This design was run with a modified .lib file in place of the original IHP SG13G2 PDK's. Gate delays, capacitances and power were changed (see the excerpt below), so these are not the results of the original IHP SG13G2. The PDK's .lef, .gds and wire RC files are unchanged.

### src/rtl/simon_pkg.sv
// Shared state encoding and constant-width helpers for the Simon engine slice.
package simon_pkg;

    typedef enum logic [2:0] {
        S_IDLE,
        S_APPEND,
        S_SHOW_ON,
        S_SHOW_OFF,
        S_LISTEN,
        S_WIN,
        S_LOSE
    } state_t;

    function automatic int unsigned clog2(input int unsigned v);
        int unsigned r;
        r = 0;
        while ((r < 32) && ((64'd1 << r) < 64'(v))) begin
            r++;
        end
        return r;
    endfunction

    function automatic int unsigned max3(input int unsigned a, input int unsigned b,
                                         input int unsigned c);
        int unsigned m;
        m = (a > b) ? a : b;
        return (m > c) ? m : c;
    endfunction

endpackage

### src/rtl/simon_engine_if.sv
// Player/rng inputs and LED/score outputs of the Simon engine, grouped as one bundle.
interface simon_engine_if #(
    parameter int unsigned NUM_BUTTONS = 4,
    parameter int unsigned DEPTH       = 16
);
    import simon_pkg::*;

    localparam int unsigned BTN_W = clog2(NUM_BUTTONS);
    localparam int unsigned LVL_W = clog2(DEPTH + 1);

    logic                   i_tick;
    logic                   i_start;
    logic [BTN_W-1:0]       i_rand;
    logic [BTN_W-1:0]       i_in_btn;
    logic                   i_in_valid;
    logic [NUM_BUTTONS-1:0] o_led;
    logic                   o_win;
    logic                   o_lose;
    logic                   o_hs;
    logic [LVL_W-1:0]       o_level;
    logic [LVL_W-1:0]       o_high_score;

    modport slave (
        input  i_tick, i_start, i_rand, i_in_btn, i_in_valid,
        output o_led, o_win, o_lose, o_hs, o_level, o_high_score
    );

    modport master (
        output i_tick, i_start, i_rand, i_in_btn, i_in_valid,
        input  o_led, o_win, o_lose, o_hs, o_level, o_high_score
    );

endinterface

### src/rtl/simon_seq_mem.sv
// Sequence store: register file with one synchronous write port and one async read port.
module simon_seq_mem #(
    parameter int unsigned DEPTH  = 16,
    parameter int unsigned WIDTH  = 2,
    parameter int unsigned ADDR_W = 4
) (
    input  logic              clk,
    input  logic              i_we,
    input  logic [ADDR_W-1:0] i_waddr,
    input  logic [WIDTH-1:0]  i_wdata,
    input  logic [ADDR_W-1:0] i_raddr,
    output logic [WIDTH-1:0]  o_rdata
);

    logic [WIDTH-1:0] r_mem [DEPTH];

    always_ff @(posedge clk) begin
        if (i_we) begin
            r_mem[i_waddr] <= i_wdata;
        end
    end

    assign o_rdata = r_mem[i_raddr];

endmodule

### src/rtl/simon_engine.sv
// Simon game engine: grows a random sequence, replays it on one-hot LEDs paced by tick,
// checks player presses with a per-press timeout, and tracks level and high score.
module simon_engine
    import simon_pkg::*;
#(
    parameter int unsigned NUM_BUTTONS   = 4,
    parameter int unsigned DEPTH         = 16,
    parameter int unsigned ON_TICKS      = 4,
    parameter int unsigned OFF_TICKS     = 2,
    parameter int unsigned TIMEOUT_TICKS = 32
) (
    input  logic           clk,
    input  logic           rst_n,
    simon_engine_if.slave  bus
);

    localparam int unsigned BTN_W  = clog2(NUM_BUTTONS);
    localparam int unsigned LVL_W  = clog2(DEPTH + 1);
    localparam int unsigned ADDR_W = (clog2(DEPTH) == 0) ? 1 : clog2(DEPTH);
    localparam int unsigned CNT_W  = clog2(max3(ON_TICKS, OFF_TICKS, TIMEOUT_TICKS) + 1);

    state_t                 r_state;
    logic                   r_start_d;
    logic [LVL_W-1:0]       r_level;
    logic [LVL_W-1:0]       r_idx;
    logic [LVL_W-1:0]       r_high_score;
    logic [CNT_W-1:0]       r_cnt;
    logic [NUM_BUTTONS-1:0] r_led;
    logic                   r_win;
    logic                   r_lose;
    logic                   r_hs;

    logic                   w_start_rise;
    logic [BTN_W:0]         w_rand_ext;
    logic [BTN_W-1:0]       w_fold;
    logic [BTN_W-1:0]       w_rd_data;
    logic                   w_we;
    logic                   w_idx_last;
    logic [LVL_W-1:0]       w_lose_score;
    logic                   w_lose_new_hs;
    logic                   w_win_new_hs;
    logic [NUM_BUTTONS-1:0] w_echo;

    function automatic logic [NUM_BUTTONS-1:0] onehot(input logic [BTN_W-1:0] b);
        return NUM_BUTTONS'(1) << b;
    endfunction

    assign w_start_rise  = bus.i_start & ~r_start_d;
    assign w_rand_ext    = (BTN_W+1)'(bus.i_rand);
    assign w_fold        = (w_rand_ext >= (BTN_W+1)'(NUM_BUTTONS))
                           ? BTN_W'(w_rand_ext - (BTN_W+1)'(NUM_BUTTONS)) : bus.i_rand;
    assign w_we          = (r_state == S_APPEND);
    assign w_idx_last    = ((r_idx + LVL_W'(1)) == r_level);
    assign w_lose_score  = r_level - LVL_W'(1);
    assign w_lose_new_hs = (w_lose_score > r_high_score);
    assign w_win_new_hs  = (LVL_W'(DEPTH) > r_high_score);
    assign w_echo        = ((r_state == S_LISTEN) && bus.i_in_valid) ? onehot(bus.i_in_btn) : '0;

    simon_seq_mem #(
        .DEPTH  (DEPTH),
        .WIDTH  (BTN_W),
        .ADDR_W (ADDR_W)
    ) u_mem (
        .clk     (clk),
        .i_we    (w_we),
        .i_waddr (r_level[ADDR_W-1:0]),
        .i_wdata (w_fold),
        .i_raddr (r_idx[ADDR_W-1:0]),
        .o_rdata (w_rd_data)
    );

    // idx advances when a step goes dark, so during SHOW_OFF the async read already
    // presents the next step and its LED can be registered on the SHOW_OFF exit edge.
    always_ff @(posedge clk or negedge rst_n) begin
        if (!rst_n) begin
            r_state      <= S_IDLE;
            r_start_d    <= 1'b0;
            r_level      <= '0;
            r_idx        <= '0;
            r_high_score <= '0;
            r_cnt        <= '0;
            r_led        <= '0;
            r_win        <= 1'b0;
            r_lose       <= 1'b0;
            r_hs         <= 1'b0;
        end else begin
            r_start_d <= bus.i_start;
            case (r_state)
                S_IDLE, S_WIN, S_LOSE: begin
                    if (w_start_rise) begin
                        r_win   <= 1'b0;
                        r_lose  <= 1'b0;
                        r_hs    <= 1'b0;
                        r_level <= '0;
                        r_idx   <= '0;
                        r_cnt   <= '0;
                        r_state <= S_APPEND;
                    end
                end
                S_APPEND: begin
                    // mem[0] is being written this cycle on the first round; bypass it.
                    r_led   <= onehot((r_level == '0) ? w_fold : w_rd_data);
                    r_level <= r_level + LVL_W'(1);
                    r_idx   <= '0;
                    r_cnt   <= '0;
                    r_state <= S_SHOW_ON;
                end
                S_SHOW_ON: begin
                    if (bus.i_tick) begin
                        if (r_cnt == CNT_W'(ON_TICKS - 1)) begin
                            r_cnt   <= '0;
                            r_led   <= '0;
                            r_idx   <= r_idx + LVL_W'(1);
                            r_state <= S_SHOW_OFF;
                        end else begin
                            r_cnt <= r_cnt + CNT_W'(1);
                        end
                    end
                end
                S_SHOW_OFF: begin
                    if (bus.i_tick) begin
                        if (r_cnt == CNT_W'(OFF_TICKS - 1)) begin
                            r_cnt <= '0;
                            if (r_idx == r_level) begin
                                r_idx   <= '0;
                                r_state <= S_LISTEN;
                            end else begin
                                r_led   <= onehot(w_rd_data);
                                r_state <= S_SHOW_ON;
                            end
                        end else begin
                            r_cnt <= r_cnt + CNT_W'(1);
                        end
                    end
                end
                S_LISTEN: begin
                    if (bus.i_in_valid) begin
                        r_cnt <= '0;
                        if (bus.i_in_btn != w_rd_data) begin
                            r_lose  <= 1'b1;
                            r_state <= S_LOSE;
                            if (w_lose_new_hs) begin
                                r_high_score <= w_lose_score;
                                r_hs         <= 1'b1;
                            end
                        end else if (w_idx_last) begin
                            r_idx <= '0;
                            if (r_level == LVL_W'(DEPTH)) begin
                                r_win   <= 1'b1;
                                r_state <= S_WIN;
                                if (w_win_new_hs) begin
                                    r_high_score <= LVL_W'(DEPTH);
                                    r_hs         <= 1'b1;
                                end
                            end else begin
                                r_state <= S_APPEND;
                            end
                        end else begin
                            r_idx <= r_idx + LVL_W'(1);
                        end
                    end else if (bus.i_tick) begin
                        if (r_cnt == CNT_W'(TIMEOUT_TICKS - 1)) begin
                            r_cnt   <= '0;
                            r_lose  <= 1'b1;
                            r_state <= S_LOSE;
                            if (w_lose_new_hs) begin
                                r_high_score <= w_lose_score;
                                r_hs         <= 1'b1;
                            end
                        end else begin
                            r_cnt <= r_cnt + CNT_W'(1);
                        end
                    end
                end
                default: r_state <= S_IDLE;
            endcase
        end
    end

    // Echo is shown in the strobe cycle itself; playback LEDs are registered.
    assign bus.o_led        = r_led | w_echo;
    assign bus.o_win        = r_win;
    assign bus.o_lose       = r_lose;
    assign bus.o_hs         = r_hs;
    assign bus.o_level      = r_level;
    assign bus.o_high_score = r_high_score;

endmodule

### src/flat_wrapper.sv
// flat-port wrapper written by rule: the top's interface ports become plain ports
module simon_engine_flat import simon_pkg::*;
#(
    parameter int unsigned NUM_BUTTONS   = 4,
    parameter int unsigned DEPTH         = 16,
    parameter int unsigned ON_TICKS      = 4,
    parameter int unsigned OFF_TICKS     = 2,
    parameter int unsigned TIMEOUT_TICKS = 32
)
  (clk, rst_n, bus_i_tick, bus_i_start, bus_i_rand, bus_i_in_btn, bus_i_in_valid, bus_o_led, bus_o_win, bus_o_lose, bus_o_hs, bus_o_level, bus_o_high_score);
  simon_engine_if #(.NUM_BUTTONS(NUM_BUTTONS), .DEPTH(DEPTH)) bus_i ();
  input  logic clk;
  input  logic rst_n;
  input wire logic [$bits(bus_i.i_tick)-1:0] bus_i_tick;
  input wire logic [$bits(bus_i.i_start)-1:0] bus_i_start;
  input wire logic [$bits(bus_i.i_rand)-1:0] bus_i_rand;
  input wire logic [$bits(bus_i.i_in_btn)-1:0] bus_i_in_btn;
  input wire logic [$bits(bus_i.i_in_valid)-1:0] bus_i_in_valid;
  output wire logic [$bits(bus_i.o_led)-1:0] bus_o_led;
  output wire logic [$bits(bus_i.o_win)-1:0] bus_o_win;
  output wire logic [$bits(bus_i.o_lose)-1:0] bus_o_lose;
  output wire logic [$bits(bus_i.o_hs)-1:0] bus_o_hs;
  output wire logic [$bits(bus_i.o_level)-1:0] bus_o_level;
  output wire logic [$bits(bus_i.o_high_score)-1:0] bus_o_high_score;
  assign bus_i.i_tick = bus_i_tick;
  assign bus_i.i_start = bus_i_start;
  assign bus_i.i_rand = bus_i_rand;
  assign bus_i.i_in_btn = bus_i_in_btn;
  assign bus_i.i_in_valid = bus_i_in_valid;
  assign bus_o_led = bus_i.o_led;
  assign bus_o_win = bus_i.o_win;
  assign bus_o_lose = bus_i.o_lose;
  assign bus_o_hs = bus_i.o_hs;
  assign bus_o_level = bus_i.o_level;
  assign bus_o_high_score = bus_i.o_high_score;
  simon_engine #(.NUM_BUTTONS(NUM_BUTTONS), .DEPTH(DEPTH), .ON_TICKS(ON_TICKS), .OFF_TICKS(OFF_TICKS), .TIMEOUT_TICKS(TIMEOUT_TICKS)) u_core (.clk(clk), .rst_n(rst_n), .bus(bus_i));
endmodule
### config.mk
export PLATFORM = ihp-sg13g2
export DESIGN_NAME = simon_engine_flat
export DESIGN_NICKNAME = d
export VERILOG_FILES = /design/src/rtl/simon_pkg.sv /design/src/rtl/simon_engine_if.sv /design/src/rtl/simon_seq_mem.sv /design/src/rtl/simon_engine.sv /design/src/flat_wrapper.sv
export SDC_FILE = /design/constraint.sdc
export NUM_CORES = 1
export LEC_CHECK = 0
export BUFFER_PORTS_ARGS = -buffer_cell sg13g2_buf_2
export CAP_MARGIN = 20
export CORE_MARGIN = 22
export CORE_UTILIZATION = 55
export DETAILED_ROUTE_END_ITERATION = 6
export GPL_TIMING_DRIVEN = 0
export HOLD_SLACK_MARGIN = 0.03
export LIB_FILES = /design/modified/sg13g2_stdcell_typ_1p20V_25C.lib
export PLACE_DENSITY = 0.78
export SLEW_MARGIN = 20
export SYNTH_ARGS = -nofsm -noshare
export SYNTH_HDL_FRONTEND = slang
export SYNTH_SLANG_ARGS = --single-unit
### constraint.sdc
create_clock -name clk -period 1.9 [get_ports clk]
set_input_delay 0.095 -clock clk [delete_from_list [all_inputs] [get_ports clk]]
set_output_delay 0.095 -clock clk [all_outputs]
set_load 0.005 [all_outputs]
### ihp-sg13g2_excerpts/config.mk
# Some lines of ihp-sg13g2/config.mk
# A value set with ?= is a default, which the design's own settings replace.
export DONT_USE_CELLS += \
sg13g2_lgcp_1 \
sg13g2_sighold \
sg13g2_slgcp_1 \
sg13g2_dfrbp_2
export CORE_MARGIN ?= 17.5
export PLACE_DENSITY ?= 0.65
export MIN_ROUTING_LAYER    ?= Metal2
export MAX_ROUTING_LAYER    ?= Metal5
### ihp-sg13g2_excerpts/tech.lef
# Some lines of ihp-sg13g2/lef/sg13g2_tech.lef
LAYER Metal2
  TYPE ROUTING ;
  DIRECTION VERTICAL ;
  PITCH 0.48 ;
  WIDTH 0.20 ;
END Metal2
LAYER Metal3
  TYPE ROUTING ;
  DIRECTION HORIZONTAL ;
  PITCH 0.42 ;
  WIDTH 0.20 ;
END Metal3
LAYER Metal4
  TYPE ROUTING ;
  DIRECTION VERTICAL ;
  PITCH 0.48 ;
  WIDTH 0.20 ;
END Metal4
LAYER Metal5
  TYPE ROUTING ;
  DIRECTION HORIZONTAL ;
  PITCH 0.42 ;
  WIDTH 0.20 ;
END Metal5
# Some lines of ihp-sg13g2/lef/sg13g2_stdcell.lef
SITE CoreSite
  CLASS CORE ;
  SIZE 0.48 BY 3.78 ;
END CoreSite
### ihp-sg13g2_excerpts/setRC.tcl
# Some lines of ihp-sg13g2/setRC.tcl
# Resistance in kohm and capacitance in pF, per um of wire. Final timing uses extracted values instead.
set_layer_rc -layer Metal2 -resistance 2.53519E-03 -capacitance 1.69121E-04
set_layer_rc -layer Metal3 -resistance 1.54329E-03 -capacitance 1.82832E-04
set_layer_rc -layer Metal4 -resistance 6.31424E-04 -capacitance 1.66454E-04
set_layer_rc -layer Metal5 -resistance 6.84051E-04 -capacitance 8.57431E-05
set_wire_rc -signal -resistance 2.07259E-03 -capacitance 1.73072E-04
set_wire_rc -clock -resistance 2.48603E-03 -capacitance 1.44812E-04
### ihp-sg13g2_excerpts/modified/cells.lib
/* Modified .lib (not the original IHP SG13G2 values) */
/* Excerpt of the modified library that the flow read. Cells: for some kinds of gate, the type with
   the most total area after synthesis (run 1). Some cells of the worst setup path after synthesis
   (run 1) are included. Some of that path's arcs have their delay table, with only the index points
   near the path's slews and loads. Where several tables fit an arc's edges, the slowest sets its
   delay; tables that set no delay on this path are left out. Further tables are examples, with
   their first few index points only. Everything else is left out. */
/* /design/modified/sg13g2_stdcell_typ_1p20V_25C.lib (modified) */
library (sg13g2_stdcell_typ_1p20V_25C) {
  delay_model : table_lookup;
  capacitive_load_unit (1,pf);
  leakage_power_unit : "1pW";
  time_unit : "1ns";
  voltage_unit : "1V";
  input_threshold_pct_fall : 50;
  input_threshold_pct_rise : 50;
  nom_voltage : 1.2;
  output_threshold_pct_fall : 50;
  output_threshold_pct_rise : 50;
  slew_lower_threshold_pct_fall : 20;
  slew_lower_threshold_pct_rise : 20;
  slew_upper_threshold_pct_fall : 80;
  slew_upper_threshold_pct_rise : 80;
  power_lut_template (POWER_7x7ds1) {
    variable_1 : input_transition_time;
    variable_2 : total_output_net_capacitance;
  }
  lu_table_template (TIMING_DELAY_7x7ds1) {
    variable_1 : input_net_transition;
    variable_2 : total_output_net_capacitance;
  }
  power_lut_template (passive_POWER_7x1ds1) {
    variable_1 : input_transition_time;
  }
  cell (sg13g2_a21oi_1) {
    area : 9.072;
    cell_leakage_power : 108.753;
    pin (Y) {
      direction : "output";
      function : "!((A1*A2)+B1)";
    }
    pin (A1) {
      direction : "input";
      capacitance : 0.00319476;
    }
    pin (A2) {
      direction : "input";
      capacitance : 0.00323246;
    }
    pin (B1) {
      direction : "input";
      capacitance : 0.00305099;
    }
  }
  cell (sg13g2_a221oi_1) {
    area : 14.5152;
    pin (Y) {
      direction : "output";
      function : "!((A1*A2)+(B1*B2)+C1)";
      timing () {
        related_pin : "A2";
        timing_sense : negative_unate;
        timing_type : combinational;
        when : "(A1 * B1 * !B2 * !C1)";
        cell_rise (TIMING_DELAY_7x7ds1) {
          index_1 ("0.0186, 0.0966");
          index_2 ("0.001, 0.0234");
          values ( \
            "0.090152, 0.241892", \
            "0.113155, 0.26585" \
          );
        }
      }
    }
    pin (A1) {
      direction : "input";
      capacitance : 0.00314454;
    }
    pin (A2) {
      direction : "input";
      capacitance : 0.00318262;
    }
    pin (B1) {
      direction : "input";
      capacitance : 0.0031;
    }
    pin (B2) {
      direction : "input";
      capacitance : 0.00320183;
    }
    pin (C1) {
      direction : "input";
      capacitance : 0.00302725;
    }
  }
  cell (sg13g2_and2_1) {
    area : 9.072;
    cell_leakage_power : 239.441;
    pin (X) {
      direction : "output";
      function : "(A*B)";
      timing () {
        related_pin : "B";
        timing_sense : positive_unate;
        timing_type : combinational;
        cell_fall (TIMING_DELAY_7x7ds1) {
          index_1 ("0.174, 0.3294");
          index_2 ("0.001, 0.0234");
          values ( \
            "0.155912, 0.232021", \
            "0.198933, 0.279529" \
          );
        }
      }
    }
    pin (A) {
      direction : "input";
      capacitance : 0.00358501;
    }
    pin (B) {
      direction : "input";
      capacitance : 0.00357593;
    }
  }
  cell (sg13g2_buf_1) {
    area : 7.2576;
    cell_leakage_power : 177.61;
    pin (X) {
      direction : "output";
      function : "A";
    }
    pin (A) {
      direction : "input";
      capacitance : 0.00244446;
    }
  }
  cell (sg13g2_buf_16) {
    area : 45.36;
    pin (X) {
      direction : "output";
      function : "A";
      timing () {
        related_pin : "A";
        timing_sense : positive_unate;
        timing_type : combinational;
        cell_rise (TIMING_DELAY_7x7ds1) {
          index_1 ("0.0186, 0.0966, 0.174");
          index_2 ("0.001, 0.3744");
          values ( \
            "0.064365, 0.149433", \
            "0.107651, 0.194092", \
            "0.13573, 0.224489" \
          );
        }
      }
    }
    pin (A) {
      direction : "input";
      capacitance : 0.0184139;
    }
  }
  cell (sg13g2_dfrbpq_1) {
    area : 48.9888;
    cell_leakage_power : 827.036;
    pin (Q) {
      direction : "output";
      function : "IQ";
      timing () {
        related_pin : "CLK";
        timing_sense : non_unate;
        timing_type : rising_edge;
        cell_rise (TIMING_DELAY_7x7ds1) {
          index_1 ("0.0186, 0.0966");
          index_2 ("0.001, 0.0234, 0.039");
          values ( \
            "0.161001, 0.228203, 0.272818", \
            "0.199699, 0.267493, 0.312228" \
          );
        }
      }
    }
    pin (CLK) {
      direction : "input";
      capacitance : 0.00365598;
      internal_power () {
        rise_power (passive_POWER_7x1ds1) {
          index_1 ("0.0186, 0.0966, 0.174");
          values ( \
            "0.0121515, 0.0117266, 0.0117556" \
          );
        }
      }
    }
    pin (D) {
      direction : "input";
      capacitance : 0.0018739;
    }
    pin (RESET_B) {
      direction : "input";
      capacitance : 0.00671439;
    }
    ff (IQ,IQN) {
      clear : "RESET_B'";
      clocked_on : "CLK";
      next_state : "D";
    }
  }
  cell (sg13g2_inv_1) {
    area : 5.4432;
    cell_leakage_power : 96.3949;
    pin (Y) {
      direction : "output";
      function : "!(A)";
      timing () {
        related_pin : "A";
        timing_sense : negative_unate;
        timing_type : combinational;
        cell_rise (TIMING_DELAY_7x7ds1) {
          index_1 ("0.0186, 0.0966, 0.174");
          index_2 ("0.001, 0.0234, 0.039");
          values ( \
            "0.0222099, 0.0916887, 0.138388", \
            "0.0430201, 0.137569, 0.186129", \
            "0.053416, 0.173912, 0.228136" \
          );
        }
      }
    }
    pin (A) {
      direction : "input";
      capacitance : 0.0030395;
    }
  }
  cell (sg13g2_mux2_1) {
    area : 18.144;
    cell_leakage_power : 322.704;
    pin (X) {
      direction : "output";
      function : "(!S*A0)+(S*A1)";
      timing () {
        related_pin : "S";
        timing_sense : positive_unate;
        timing_type : combinational;
        when : "(!A0 * A1)";
        cell_fall (TIMING_DELAY_7x7ds1) {
          index_1 ("0.0186, 0.0966");
          index_2 ("0.001, 0.0234, 0.039");
          values ( \
            "0.143947, 0.231557, 0.279547", \
            "0.184498, 0.272411, 0.320894" \
          );
        }
      }
      timing () {
        related_pin : "S";
        timing_sense : negative_unate;
        timing_type : combinational;
        when : "(A0 * !A1)";
        cell_fall (TIMING_DELAY_7x7ds1) {
          index_1 ("0.0186, 0.0966, 0.174");
          index_2 ("0.001, 0.0234, 0.039");
          values ( \
            "0.184347, 0.27223, 0.320279", \
            "0.228749, 0.316536, 0.364747", \
            "0.257044, 0.344673, 0.393083" \
          );
        }
      }
      internal_power () {
        related_pin : "S";
        rise_power (POWER_7x7ds1) {
          index_1 ("0.0186, 0.0966");
          index_2 ("0.001, 0.0234, 0.039");
          values ( \
            "0.010166, 0.0105923, 0.0106231", \
            "0.0100637, 0.0104683, 0.0105337" \
          );
        }
      }
    }
    pin (A0) {
      direction : "input";
      capacitance : 0.00316983;
    }
    pin (A1) {
      direction : "input";
      capacitance : 0.00328846;
    }
    pin (S) {
      direction : "input";
      capacitance : 0.00575735;
    }
  }
  cell (sg13g2_mux4_1) {
    area : 38.1024;
    pin (X) {
      direction : "output";
      function : "(A0*(!S0*!S1))+(A1*(S0*!S1))+(A2*(!S0*S1))+(A3*(S0*S1))";
      timing () {
        related_pin : "A1";
        timing_sense : positive_unate;
        timing_type : combinational;
        cell_fall (TIMING_DELAY_7x7ds1) {
          index_1 ("0.0186, 0.0966");
          index_2 ("0.001, 0.0234");
          values ( \
            "0.215173, 0.320958", \
            "0.255807, 0.361682" \
          );
        }
      }
    }
    pin (A0) {
      direction : "input";
      capacitance : 0.00317194;
    }
    pin (A1) {
      direction : "input";
      capacitance : 0.0031461;
    }
    pin (A2) {
      direction : "input";
      capacitance : 0.0031704;
    }
    pin (A3) {
      direction : "input";
      capacitance : 0.0032408;
    }
    pin (S0) {
      direction : "input";
      capacitance : 0.00940361;
    }
    pin (S1) {
      direction : "input";
      capacitance : 0.00572058;
    }
  }
  cell (sg13g2_nand2_1) {
    area : 7.2576;
    cell_leakage_power : 92.62;
    pin (Y) {
      direction : "output";
      function : "!(A*B)";
    }
    pin (A) {
      direction : "input";
      capacitance : 0.00323224;
    }
    pin (B) {
      direction : "input";
      capacitance : 0.00333549;
    }
  }
  cell (sg13g2_nand4_1) {
    area : 10.8864;
    pin (Y) {
      direction : "output";
      function : "!(A*B*C*D)";
      timing () {
        related_pin : "A";
        timing_sense : negative_unate;
        timing_type : combinational;
        cell_fall (TIMING_DELAY_7x7ds1) {
          index_1 ("0.0186, 0.0966");
          index_2 ("0.001, 0.0234, 0.039");
          values ( \
            "0.0685706, 0.283452, 0.430458", \
            "0.0999406, 0.323401, 0.470958" \
          );
        }
      }
    }
    pin (A) {
      direction : "input";
      capacitance : 0.00321555;
    }
    pin (B) {
      direction : "input";
      capacitance : 0.00337158;
    }
    pin (C) {
      direction : "input";
      capacitance : 0.00339256;
    }
    pin (D) {
      direction : "input";
      capacitance : 0.00335926;
    }
  }
  cell (sg13g2_nor2_1) {
    area : 7.2576;
    cell_leakage_power : 82.0943;
    pin (Y) {
      direction : "output";
      function : "!(A+B)";
      timing () {
        related_pin : "A";
        timing_sense : negative_unate;
        timing_type : combinational;
        cell_rise (TIMING_DELAY_7x7ds1) {
          index_1 ("0.0186, 0.0966, 0.174");
          index_2 ("0.001, 0.0234, 0.039");
          values ( \
            "0.029783, 0.122771, 0.186514", \
            "0.0465835, 0.144868, 0.208826", \
            "0.0557123, 0.164149, 0.228922" \
          );
        }
      }
    }
    pin (A) {
      direction : "input";
      capacitance : 0.00383126;
    }
    pin (B) {
      direction : "input";
      capacitance : 0.00367802;
    }
  }
  cell (sg13g2_o21ai_1) {
    area : 9.072;
    cell_leakage_power : 116.509;
    pin (Y) {
      direction : "output";
      function : "!((A1+A2)*B1)";
      timing () {
        related_pin : "A1";
        timing_sense : negative_unate;
        timing_type : combinational;
        cell_rise (TIMING_DELAY_7x7ds1) {
          index_1 ("0.0186, 0.0966, 0.174");
          index_2 ("0.001, 0.0234");
          values ( \
            "0.0741941, 0.248226", \
            "0.105837, 0.284196", \
            "0.126411, 0.314979" \
          );
        }
      }
      internal_power () {
        related_pin : "B1";
        rise_power (POWER_7x7ds1) {
          index_1 ("0.0186, 0.0966, 0.174");
          index_2 ("0.001, 0.0234, 0.039");
          values ( \
            "0.0029517, 0.0038468, 0.00383351", \
            "0.00268439, 0.00343542, 0.00350335", \
            "0.00294282, 0.0031833, 0.00342096" \
          );
        }
      }
    }
    pin (A1) {
      direction : "input";
      capacitance : 0.00428187;
    }
    pin (A2) {
      direction : "input";
      capacitance : 0.00424256;
    }
    pin (B1) {
      direction : "input";
      capacitance : 0.00407623;
    }
  }
  cell (sg13g2_or4_1) {
    area : 14.5152;
    cell_leakage_power : 168.788;
    pin (X) {
      direction : "output";
      function : "(A+B+C+D)";
      timing () {
        related_pin : "A";
        timing_sense : positive_unate;
        timing_type : combinational;
        cell_rise (TIMING_DELAY_7x7ds1) {
          index_1 ("0.0186, 0.0966, 0.174");
          index_2 ("0.001, 0.0234, 0.039");
          values ( \
            "0.0493115, 0.100149, 0.132404", \
            "0.0807599, 0.131486, 0.163752", \
            "0.102491, 0.154119, 0.186268" \
          );
        }
      }
    }
    pin (A) {
      direction : "input";
      capacitance : 0.00326069;
    }
    pin (B) {
      direction : "input";
      capacitance : 0.00314641;
    }
    pin (C) {
      direction : "input";
      capacitance : 0.00310513;
    }
    pin (D) {
      direction : "input";
      capacitance : 0.00300169;
    }
  }
  cell (sg13g2_tiehi) {
    area : 7.2576;
    cell_leakage_power : 115.552;
    pin (L_HI) {
      direction : "output";
      function : "1";
    }
  }
  cell (sg13g2_xnor2_1) {
    area : 14.5152;
    cell_leakage_power : 233.72;
    pin (Y) {
      direction : "output";
      function : "!(A^B)";
      timing () {
        related_pin : "A";
        timing_sense : non_unate;
        timing_type : combinational;
        cell_rise (TIMING_DELAY_7x7ds1) {
          index_1 ("0.0186, 0.0966");
          index_2 ("0.001, 0.0234");
          values ( \
            "0.0500444, 0.171502", \
            "0.0753828, 0.201096" \
          );
        }
      }
    }
    pin (A) {
      direction : "input";
      capacitance : 0.00579044;
    }
    pin (B) {
      direction : "input";
      capacitance : 0.00524096;
    }
  }
}
Results with the modified .lib:
# ---- Word-level counts from Yosys, hierarchy flattened
# Memories as Yosys holds them, arrays and structs flattened.
# Index checks and enable logic that the tools add are counted.
dict set report totals {
  mem_count 1
  ramBits 32
  ff_bits 32
}
dict set report op_classes {
  shifts 3
  magnitude_cmp 3
  bitwise_logic 3
  n_eq_ne 33
  mux 72
  reduce_logical 19
  addsub 5
}
# name words word_bits rd rd_clocked_by_memory_dff wr line_no
set memory_table {}
lappend memory_table {u_core.u_mem.r_mem 16 2 1 0 1 simon_seq_mem.sv:15} ;# logic [WIDTH-1:0] r_mem [DEPTH];
# cell n
set op_table {}
lappend op_table {{2-to-1 mux 5 bit} 17}
lappend op_table {{2-to-1 mux 6 bit} 8}
lappend op_table {{2-to-1 mux 3 bit} 12}
lappend op_table {{one-hot mux 6 bit (5 select lines)} 1}
lappend op_table {{one-hot mux 5 bit (5 select lines)} 1}
lappend op_table {{2-to-1 mux 4 bit} 6}
lappend op_table {{2-to-1 mux 1 bit} 19}
lappend op_table {{AND reduction 6 bit} 3}
lappend op_table {{one-hot mux 3 bit (5 select lines)} 1}
lappend op_table {{inequality test 2 bit, second input constant} 6}
lappend op_table {{one-hot mux 4 bit (3 select lines)} 1}
lappend op_table {{<< shifter 1 x 2 -> 4 bit, first input constant} 3}
lappend op_table {{adder 5 x 1 -> 5 bit, second input constant} 2}
lappend op_table {{equality test 5 bit} 2}
lappend op_table {{inequality test 2 x 1 -> 1 bit, second input constant} 5}
lappend op_table {{one-hot mux 5 bit (2 select lines)} 1}
lappend op_table {{AND reduction 5 bit} 2}
lappend op_table {{equality test 3 bit, second input constant} 3}
lappend op_table {{inequality test 3 x 1 -> 1 bit, second input constant} 3}
lappend op_table {{inequality test 3 bit, second input constant} 3}
lappend op_table {{AND reduction 9 bit} 1}
lappend op_table {{inequality test 4 x 3 -> 1 bit, second input constant} 2}
lappend op_table {{AND reduction 8 bit} 1}
lappend op_table {{nonzero test 2 bit} 4}
lappend op_table {{27 further kinds} 31}

# ---- Logic depth before layout (Yosys ltp)
# Gate-level depths: netlist (run 1).
dict set report logic_depth {
  depth_word 7
  mapped_depth 11
  depth_no_buf 7
}

# ---- Cells and area by module
# From an unflattened synthesis (run 1), not the netlist that was laid out.
dict set report unflattened {
  cells_unflattened 421
  area_unflattened_um2 7206.4
}
# module area_per_inst_um2 seq_area_each_um2 cells_each instances
set by_module_without_submodules {}
lappend by_module_without_submodules {simon_engine 4354.3 1567.6 310 1}
lappend by_module_without_submodules {simon_seq_mem 2852.2 1567.6 111 1}

# ---- Worst setup path before layout (run 1)
# Ideal clock, no wire load.
dict set report synth_path {
  kind {register -> register}
  startpoint {reg u_core.r_idx[1]}
  endpoint {reg u_core.r_high_score[0], in the netlist u_core.bus.o_high_score[0]}
  setup_time_ns 0.130
  path_slack_ns -0.141
  stages_incl_launch_ff 11
  arrival_time_ns 1.911
  path_cell_list {dfrbpq_1 > buf_16 > buf_16 > mux2_1 > mux4_1 > mux2_1 > a221oi_1 > buf_8 > nand4_1 > and2_1 > mux2_1}
}
dict set report synth_between {
  elab_chain_len 4
  word_cells_on_any_way 10
  classes_between {add/sub: 1; eq/ne: 5; mux: 2; reduce/logical: 1; memory: 1}
}
# item line_no
set synth_rtl {}
lappend synth_rtl {{from (decl)} simon_engine.sv:25} ;# logic [LVL_W-1:0] r_idx;
lappend synth_rtl {{from (signal assigned)} simon_engine.sv:113} ;# r_idx <= r_idx + LVL_W'(1);
lappend synth_rtl {{from (signal assigned)} simon_engine.sv:159} ;# r_idx <= r_idx + LVL_W'(1);
lappend synth_rtl {{adder 5 x 1 -> 5 bit or memory read (16 x 2 bit) (tied branches)} n/a}
lappend synth_rtl {{equality test 5 bit or inequality test 2 bit (tied branches)} {simon_engine.sv:53, simon_engine.sv:139}}
lappend synth_rtl {{inequality test 3 x 1 -> 1 bit (no line) or 2-to-1 mux 5 bit (tied branches)} n/a}
lappend synth_rtl {{AND reduction 6 bit (no line) or 2-to-1 mux 5 bit (tied branches)} n/a}
lappend synth_rtl {{to (signal assigned)} simon_engine.sv:143} ;# r_high_score <= w_lose_score;
lappend synth_rtl {{to (signal assigned)} simon_engine.sv:152} ;# r_high_score <= LVL_W'(DEPTH);
lappend synth_rtl {{to (signal assigned)} simon_engine.sv:167} ;# r_high_score <= w_lose_score;
lappend synth_rtl {{to (decl)} simon_engine.sv:26} ;# logic [LVL_W-1:0] r_high_score;
# Several ways; a longest one is shown, not always the timed one.
# A chain may end at the register's enable or synchronous reset.

# ---- Worst setup path after layout (run 1)
dict set report layout_path {
  startpoint {reg u_core.r_idx[1]}
  endpoint {reg u_core.r_high_score[4], in the netlist u_core.bus.o_high_score[4]}
}
# Same word-level chain as after synthesis.

# ---- Use of the excerpt's cells after synthesis (run 1)
# cell_type n area_um2
set synth_cells_by_type {}
lappend synth_cells_by_type {dfrbpq_1 64 3135.3}
lappend synth_cells_by_type {mux2_1 61 1106.8}
lappend synth_cells_by_type {o21ai_1 44 399.2}
lappend synth_cells_by_type {nand2_1 32 232.2}
lappend synth_cells_by_type {nor2_1 29 210.5}
lappend synth_cells_by_type {buf_1 24 174.2}
lappend synth_cells_by_type {a21oi_1 19 172.4}
lappend synth_cells_by_type {mux4_1 4 152.4}
lappend synth_cells_by_type {inv_1 22 119.8}
lappend synth_cells_by_type {and2_1 12 108.9}
lappend synth_cells_by_type {xnor2_1 7 101.6}
lappend synth_cells_by_type {buf_16 2 90.7}
lappend synth_cells_by_type {nand4_1 5 54.4}
lappend synth_cells_by_type {a221oi_1 3 43.5}
lappend synth_cells_by_type {or4_1 3 43.5}
lappend synth_cells_by_type {tiehi 1 7.3}
lappend synth_cells_by_type {{other types (16)} 101 1075.7}
lappend synth_cells_by_type {{all cells} 433 7228.3}

# ---- Cell delays on the worst setup path before layout (run 1)
# Ideal clock, no wire load.
dict set report synth_launch {
  kind {register -> register}
  launch_clk_at_ns 0.0000
}
# cell_type pins edge_in_out input_slew_ns fanout load_cap_pF cell_delay_ns
set synth_arcs {}
lappend synth_arcs {dfrbpq_1 CLK->Q rise->rise 0.0000 1 0.0187 0.2048}
lappend synth_arcs {buf_16 A->X rise->rise 0.0877 6 0.0478 0.1135}
lappend synth_arcs {buf_16 A->X rise->rise 0.0332 10 0.0480 0.0832}
lappend synth_arcs {mux2_1 S->X rise->fall 0.0305 1 0.0031 0.1993}
lappend synth_arcs {mux4_1 A1->X fall->fall 0.0476 2 0.0089 0.2678}
lappend synth_arcs {mux2_1 S->X fall->fall 0.0754 1 0.0031 0.1818}
lappend synth_arcs {a221oi_1 A2->Y fall->rise 0.0480 1 0.0094 0.1559}
lappend synth_arcs {buf_8 A->X rise->rise 0.1422 8 0.0297 0.1377}
lappend synth_arcs {nand4_1 A->Y rise->fall 0.0389 5 0.0172 0.2339}
lappend synth_arcs {and2_1 B->X fall->fall 0.2663 1 0.0031 0.1889}
lappend synth_arcs {mux2_1 A0->X fall->fall 0.0379 1 0.0019 0.1436}
dict set report synth_path_end {
  arrival_time_ns 1.9105
  t_required_ns 1.7698
  path_slack_ns -0.1407
}

Results with the modified .lib:
==> results of run 1 <==
-- power groups by stage --
stage / clock network (mW) / logic [mW] / registers, mW
final: 1.21 / 1.64 / 2.47
after CTS: 1.23 / 1.61 / 2.47
after global placement: 0 / 1.41 / 2.48
after global routing: 1.29 / 1.75 / 2.49
after detailed placement: 0 / 1.48 / 2.49
after floorplan: 0 / 1.16 / 2.46
-- per-stage QoR --
| step | util (%) | worst slack [ns] |
|---|---|---|
| after floorplan | - | -0.09635 |
| after global placement | 59.09 | -0.3580 |
| after detailed placement | 60.49 | -0.7485 |
| after CTS | 66.37 | -0.2371 |
| after global routing | 67.11 | -0.3248 |
| final | 67.11 | -0.2418 |
-- path summary, 6_finish.rpt --
check / endpoint / cells past startpoint
min: u_core.r_led[3]$_DFFE_PN0P_ / 2
min reg2reg: u_core.bus.o_win$_DFFE_PN0P_ / 1
max: u_core.bus.o_high_score[4]$_DFFE_PN0P_ / 12
max in group asynchronous: u_core.r_led[1]$_DFFE_PN0P_ / 3
max reg2reg: u_core.bus.o_high_score[4]$_DFFE_PN0P_ / 12
min in group clk: u_core.u_mem.r_mem[10][1]$_DFFE_PP_ / 2
-- logic make-up (layout without fill, tap and decap cells) --
kind of cell	Yosys count	count (layout)	synth area share, %
xor+xnor	13	13	2.611
simple gates	153	153	18.63
flops	64	64	43.37
mux	65	65	17.42
compound gates	85	85	11.69
other cells	1	32	0.1004
buf+inv	52	149	6.175
-- sequential cells by signal, indices dropped and copies added (netlist names) --
signal / flops
u_core.bus.o_hs: 1
u_core.r_cnt: 6
u_core.r_led: 4
u_core.bus.o_level: 5
u_core.r_start_d: 1
u_core.bus.o_win: 1
u_core.r_idx: 5
u_core.bus.o_lose: 1
u_core.u_mem.r_mem: 32
u_core.bus.o_high_score: 5
u_core.r_state: 3
-- worst reg2reg max path, stage delays in order, from the launching register on --
cell      delay [ns]
dfrbpq_2        0.21
buf_16          0.10
buf_16          0.08
mux2_1          0.24
mux4_1          0.35
mux2_1          0.21
a221oi_1        0.16
buf_8           0.14
buf_1           0.11
buf_8           0.11
and2_2          0.14
a21oi_1         0.06
o21ai_1         0.10
-- timing repair --
action                                  CTS  global route
gates resized for setup                  17            10
pin swaps                                 2             1
endpoints found under the setup margin   24            25
hold buffers                              1             0
hold endpoints to repair                  1             0
setup buffers                            13             6
-- final cells by class --
class,instances,area [um2]
fill,639,4260
multi-input combinational,316,3703
sequential,64,3137
timing repair buffer,66,680.4
clock buffer,32,500.8
buffer,29,319.3
tie,32,232.2
inverter,22,121.6
-- metal layers --
metal / part of all wire (%) / vias up / GRT usage, %
Metal1: - / 1775 / -
Metal2: 52 / 1563 / 18.61
Metal3: 44 / 110 / 12.12
Metal4: 4.3 / 0 / 0.3404
Metal5: 0 / - / 0
-- layout by cell type (no fill, tap or decap), drive strengths merged --
master and count:
inv 22, o21ai 44, and3 1, dfrbpq 64, and2 12, or2 4
nand4 5, a21o 13, mux4 4, or3 2, nor3 17, dlygate4sd3 1
a21oi 19, nand2 32, nand3 13, nor2b 10, nand3b 3, mux2 61
nand2b 14, xnor2 7, a221oi 3, or4 3, xor2 6, a22oi 6
nor2 29, buf 126, nor4 8, tiehi 32
==> impl_metrics.ini, run 1 <==
[pwr]
total_power_mw = 5.326
power.density_nw_per_um2 = 612.6
intPower_mw = 3.983
power.share.sequential_pct = 46.4
p_comb_share_pct = 30.8
power_leakage_nw = 575.6
power.switching_mw = 1.342
ir_drop_v = 0.007413
switching_share_pct = 25.20
p_clk_share_pct = 22.8

[final_layout]
nets = 557
n_antenna_cell = 0
drive_gt1_share_pct = 12.30
final_cells = 561
area_delta_synth_final_pct = 20.28
final_area_um2 = 8695

[global_routing]
overflow = 0
grt_use_total_pct = 7.567
antenna_found_initial = 0
first_global_vias = 3512
grt_max_degree = 17
grt_first_pass_wirelength_mm = 22.12

[floorplan]
num_io_pins = 26
coreArea_um2 = 12950
rows = 30
start_util_pct = 55.80
n_tap_cell = 0
die-area_um2 = 25170
die_h_um = 158.6
dieWidth_um = 158.6

[critical_path]
critPathSlowestCell = mux4_1
endpoint_kind = register
crit_start = u_core.r_idx[1]$_DFFE_PN0P_
reg2reg_from = u_core.r_idx[1]$_DFFE_PN0P_
critPathRequiredTime_ns = 2.16
cp-start-kind = register
crit_fanout = 5
critical-path-top-delay-family = multiplexers
arrival_ns = 2.40
critical_path_class = reg -> reg
slowest_delay_ns = 0.35
timing.critical_path.buf_inv = 5
cp_cell_sequence = buf_16 > buf_16 > mux2_1 > mux4_1 > mux2_1 > a221oi_1 > buf_8 > buf_1 > buf_8 > and2_2 > a21oi_1 > o21ai_1
rrSetupSlack_ns = -0.24

[outcome]
outcome = finished with violations
violations = max-fanout violations, negative setup slack

[sta]
skew_ns = 0.008038
max_freq_ghz = 0.4669
fin_ws_ns = -0.2418
fin_crit_ns = 2.142
rsz0062_at_grt = yes
slew-limit-headroom_pct = 80.75
hold_viol = 0
drv_fanout = 1
drv_slew = 0
period_share_pct = 112.7
fin_tns_setup_ns = -2.739
holdWs_ns = 0.1160
worst_pin_slew_ns = 0.4828
setup_viol = 16

[route]
wl_metal4_um = 605
wirelength_mm = 13.98
wl_metal2_mm = 7.257
drc_errors = 0
antenna_left = 0
dr.pass1.iters = 4
viasPerCell = 6.146
drt_iter0_markers = 285
route.metal3.wl_mm = 6.116
wl_per_cell_um = 24.92
num_vias = 3448

[min_path]
min_path_type = in -> async

[logic_synthesis]
ys_top_cells_by_count = dfrbpq_1 (64), mux2_1 (61), o21ai_1 (44)
avgSynthCellArea_um2 = 16.69
ys_seq_area_share_pct = 43.37
synth_top_area_cell = dfrbpq_1
synth.top_cell.area_share_pct = 43.37
yosysMostFrequentCell = dfrbpq_1
yosys_warnings = 1
synth_flop_cell = dfrbpq_1
yosys_register_bits = 64
syn-cell-area_um2 = 7229
postSynthCellCount = 433
synth_cell_types = 32
synthTopCellsByArea = dfrbpq_1 (43%), mux2_1 (15%), o21ai_1 (5.5%), nand2_1 (3.2%), nor2_1 (2.9%)

[clocking]
ctsRootBufferMaster = buf_4
cts_tree = built
clock_latency_ns = 0.40
cts-htree-levels = 4
clk_pin_slew_ns = 0.04
clk_path_buf_depth = 2
cts_sinks = 64
cts_buffers = 17

[job]
max_cap_violations = 0

[placed_design]
io_buffers = 22
dpl.cell_count = 511
dpl-instance-area_um2 = 7836
place.gp.congestion = 0.5002
hpwl_mm = 10.66
(Power assumes the default switching activity.)
==> run 2, diff against run 1 <==
CORE_UTILIZATION = 40   (was 55)
PLACE_DENSITY = 0.59   (was 0.78)
Results with the modified .lib:
==> impl_metrics.ini, run 2 (same netlist as run 1, synthesis figures left out) <==
[floorplan]
n_tap_cell = 0
die_h_um = 178.4
dieWidth_um = 178.4
num_io_pins = 26
start_util_pct = 40.80
rows = 35
coreArea_um2 = 17720
die-area_um2 = 31840

[sta]
drv_fanout = 1
worst_pin_slew_ns = 0.3473
setup_viol = 15
fin_ws_ns = -0.2291
drv_slew = 0
hold_viol = 0
period_share_pct = 112.1
holdWs_ns = 0.1040
rsz0062_at_grt = yes
slew-limit-headroom_pct = 86.15
skew_ns = 0.006090
fin_crit_ns = 2.129
max_freq_ghz = 0.4697

[final_layout]
final_cell_mix = buf_1 (70), dfrbpq_1 (63), mux2_1 (61), o21ai_1 (44), tiehi (32)
nets = 560
finalCoreUtilization_pct = 49.25
largestRegisters = u_core.u_mem.r_mem x32, u_core.r_cnt x6
regMostFlops = u_core.u_mem.r_mem
largest_reg_flops = 32
area_delta_synth_final_pct = 20.71
drive_gt1_share_pct = 12.77
n_antenna_cell = 0
final_cells = 564
layout_commonest_cell = buf_1
num-fill-cells = 1057

[pwr]
intPower_mw = 3.968
p_clk_share_pct = 22.9
power_leakage_nw = 1141
switching_share_pct = 25.17
p_comb_share_pct = 30.7
power.switching_mw = 1.335
ir_drop_v = 0.01365
power.share.sequential_pct = 46.4
power.density_nw_per_um2 = 607.9
total_power_mw = 5.304

[global_routing]
overflow = 0
grt_max_degree = 17
grt_first_pass_wirelength_mm = 22.56
antenna_found_initial = 0
first_global_vias = 3493
grt_use_total_pct = 6.343

[clocking]
cts_buffers = 17
clk_pin_slew_ns = 0.04
clock_latency_ns = 0.40
ctsRootBufferMaster = buf_4
cts_sinks = 64
cts_tree = built
clk_path_buf_depth = 2
cts-htree-levels = 4

[route]
wl_metal4_um = 568
wl_per_cell_um = 25.39
num_vias = 3404
viasPerCell = 6.035
dr.pass1.iters = 4
wl_metal2_mm = 7.229
drt_iter0_markers = 217
wirelength_mm = 14.32
route.metal3.wl_mm = 6.522
drc_errors = 0
antenna_left = 0

[critical_path]
cp-start-kind = register
critPathSlowestCell = mux4_1
crit_fanout = 5
slowest_delay_ns = 0.30
crit_top_cell = buf_16
arrival_ns = 2.39
cp_cell_sequence = buf_16 > buf_16 > buf_16 > mux2_1 > mux4_1 > mux2_1 > a221oi_1 > buf_8 > buf_1 > buf_8 > and2_2 > a21oi_2 > o21ai_1
critical_path_class = reg -> reg
endpoint_kind = register
crit_start = u_core.r_idx[1]$_DFFE_PN0P_
critPathRequiredTime_ns = 2.16
reg2reg_from = u_core.r_idx[1]$_DFFE_PN0P_

[min_path]
min_path_type = in -> async

[placed_design]
place.gp.congestion = 0.4960
hpwl_mm = 10.79
io_buffers = 22
dpl.cell_count = 511

[job]
max_cap_violations = 0

[outcome]
violations = max-fanout violations, negative setup slack
outcome = finished with violations
==> run 2: changes by cell type in the layout (fill, tap and decap cells not counted), sizes merged <==
cell,change
buf,+3
==> run 2: area by class of cell <==
type / instances / area, um2 / area share (%)
clock buffer: 32 / 500.8 / 5.739
tie: 32 / 232.2 / 2.662
timing repair buffer: 68 / 694.9 / 7.964
sequential: 64 / 3137 / 35.95
multi-input combinational: 316 / 3712 / 42.55
buffer: 30 / 328.4 / 3.764
inverter: 22 / 119.8 / 1.372
==> run 2: per-stage QoR <==
step                      worst slack [ns]  setup TNS, ns  instance area, um2
after floorplan                   -0.09635        -0.3849                7455
after global placement             -0.3891         -2.514                7655
after detailed placement           -0.6972         -7.404                7836
after CTS                          -0.2278         -2.414                8595
after global routing               -0.3208         -4.103                8725
final                              -0.2291         -2.568                8725
==> run 2: worst max-delay path, delay by kind of cell, from the launching register on <==
family | cells | cell delay, ns
muxes | 3 | 0.70
buffers and inverters | 6 | 0.61
AOI/OAI and AO/OA | 3 | 0.32
DFF | 1 | 0.21
and+or+nand+nor | 1 | 0.15
==> run 2: power by group through the flow <==
stage               registers (mW)  clock network [mW]  logic (mW)
detailed placement            2.49                   0        1.49
floorplan                     2.46                   0        1.16
finish                        2.46                1.21        1.63
global route                  2.48                1.31        1.74
global placement              2.48                   0        1.43
CTS                           2.46                1.24        1.60
==> run 2: metal layers <==
layer	vias up	part of all wire, %	global-route usage, %
Metal4	0	4.0	0.1012
Metal2	1534	50	15.39
Metal5	-	0	0
Metal1	1783	-	-
Metal3	87	46	10.46
==> run 2: path summary, 6_finish.rpt <==
check	cells past startpoint	to	slack (ns)
setup / recovery	13	u_core.bus.o_high_score[4]$_DFFE_PN0P_	-0.23
hold / removal	2	u_core.r_led[3]$_DFFE_PN0P_	0.10
setup reg to reg	13	u_core.bus.o_high_score[4]$_DFFE_PN0P_	-0.23
hold reg to reg	1	u_core.r_led[2]$_DFFE_PN0P_	0.30
max in group asynchronous	3	u_core.r_led[0]$_DFFE_PN0P_	1.36
min in group clk	2	u_core.u_mem.r_mem[2][0]$_DFFE_PP_	0.13
==> run 2: what timing repair did <==
action | CTS | global route
hold buffers | 1 | 0
setup buffers | 12 | 9
setup endpoints to repair | 24 | 41
resized for setup | 18 | 11
hold endpoints to repair | 1 | 0
pin swaps | 4 | 5
==> run 3, diff against run 2 <==
REMOVE_ABC_BUFFERS = 1   (was unset)
Results with the modified .lib:
==> impl_metrics.ini, run 3 (same netlist as run 1, synthesis figures left out) <==
[global_routing]
first_global_vias = 3451
overflow = 0
grt_max_degree = 17
grt_first_pass_wirelength_mm = 22.02
antenna_found_initial = 0
grt_use_total_pct = 6.158

[sta]
fin_tns_setup_ns = -1.736
rsz0062_at_grt = yes
fin_ws_ns = -0.1757
max_freq_ghz = 0.4818
slew-limit-headroom_pct = 82.42
period_share_pct = 109.2
drv_fanout = 1
fin_crit_ns = 2.076
hold_viol = 0
skew_ns = 0.007677
drv_slew = 0
setup_viol = 14
worst_pin_slew_ns = 0.4409

[clocking]
cts_tree = built
cts_sinks = 64
cts_buffers = 17
clk_path_buf_depth = 2
clk_pin_slew_ns = 0.04
ctsRootBufferMaster = buf_4
clock_latency_ns = 0.41
cts-htree-levels = 4

[final_layout]
num-fill-cells = 1080
area_delta_synth_final_pct = 17.14
largest_reg_flops = 32
regMostFlops = u_core.u_mem.r_mem
final_area_um2 = 8468
drive_gt1_share_pct = 13.76
final_cell_mix = dfrbpq_1 (62), mux2_1 (61), buf_1 (49), o21ai_1 (44), buf_2 (34)
largestRegisters = u_core.u_mem.r_mem x32, u_core.r_cnt x6
multi_input_area_um2 = 3720
final_cells = 545
nets = 556
n_antenna_cell = 0
register_area_um2 = 3139
layout_commonest_cell = dfrbpq_1

[outcome]
outcome = finished with violations
violations = max-fanout violations, negative setup slack

[placed_design]
dpl.cell_count = 496
pre_cts_slack_ns = -1.199
io_buffers = 25
hpwl_mm = 10.57
place.gp.congestion = 0.4808
dpl-instance-area_um2 = 7622

[critical_path]
critPathRequiredTime_ns = 2.18
cp-start-kind = register
arrival_ns = 2.35
crit_fanout = 8
rrSetupSlack_ns = -0.18
critical_path_class = reg -> reg
endpoint_kind = register

[route]
viasPerCell = 6.213
wl_metal2_mm = 7.607
dr.pass1.iters = 4
antenna_left = 0
drc_errors = 0
wirelength_mm = 14.22
route.metal3.wl_mm = 6.200
drt_iter0_markers = 184
wl_per_cell_um = 26.09
wl_metal4_um = 410
num_vias = 3386

[floorplan]
die-area_um2 = 31840
dieWidth_um = 178.4
start_util_pct = 40.80
num_io_pins = 26
rows = 35
die_h_um = 178.4
coreArea_um2 = 17720
n_tap_cell = 0

[job]
max_cap_violations = 0

[pwr]
total_power_mw = 5.076
power_leakage_nw = 1165
power.density_nw_per_um2 = 599.4
ir_drop_v = 0.009006

[min_path]
min_path_type = in -> async
## run 3: repair_timing
| item | 4_1_cts | 5_1_grt |
|---|---|---|
| hold buffers | 3 | 0 |
| pin swaps | 5 | 9 |
| setup endpoints to repair | 32 | 45 |
| setup buffers | 18 | 13 |
| resized for setup | 14 | 20 |
| endpoints found under the hold margin | 5 | 0 |
## run 3: area by class of cell
| cell class | count | area share, % |
|---|---|---|
| Sequential cell | 64 | 37.07 |
| Clock buffer | 17 | 4.628 |
| Multi-Input combinational cell | 316 | 43.93 |
| Inverter | 22 | 1.414 |
| Timing Repair Buffer | 94 | 10.22 |
| Tie cell | 32 | 2.743 |
## run 3: metal layers
layer   track usage (%)  share of wire (%)  vias to the layer above
Metal3            9.605                 44                       90
Metal5                0                  0                        -
Metal4                0                2.9                        0
Metal1                -                  -                     1765
Metal2            15.75                 53                     1531
## run 3: worst paths after layout
check	from	to	cells past startpoint
min in group clk	bus_i_tick	u_core.r_cnt[2]$_DFFE_PN0P_	6
hold / removal	rst_n	u_core.r_led[2]$_DFFE_PN0P_	2
max in group asynchronous	rst_n	u_core.bus.o_high_score[2]$_DFFE_PN0P_	4
setup reg to reg	u_core.r_idx[1]$_DFFE_PN0P_	u_core.bus.o_high_score[2]$_DFFE_PN0P_	10
hold reg to reg	u_core.bus.o_win$_DFFE_PN0P_	u_core.bus.o_win$_DFFE_PN0P_	1
setup / recovery	u_core.r_idx[1]$_DFFE_PN0P_	u_core.bus.o_high_score[2]$_DFFE_PN0P_	10
## run 3: stage by stage
stage,hold slack (ns),util [%]
2_1_floorplan,0.1282,-
3_3_place_gp,0.2125,41.51
3_5_place_dp,0.2140,43.02
4_1_cts,0.08135,46.77
5_1_grt,0.06855,47.79
6_report,0.06729,47.79
## run 3: critical path, stage by stage, from the launching register on
cell and delay, ns:
dfrbpq_2 0.27, buf_8 0.13, mux2_1 0.22, mux4_1 0.30, mux2_1 0.19, a221oi_1 0.16
buf_8 0.14, nand4_1 0.13, buf_4 0.15, and2_1 0.11, mux2_1 0.15
## run 3: power by group
group          internal, mW  total [mW]  switching, mW
logic                 0.771        1.51          0.735
clock network         0.659        1.09          0.430
registers              2.35        2.48          0.127
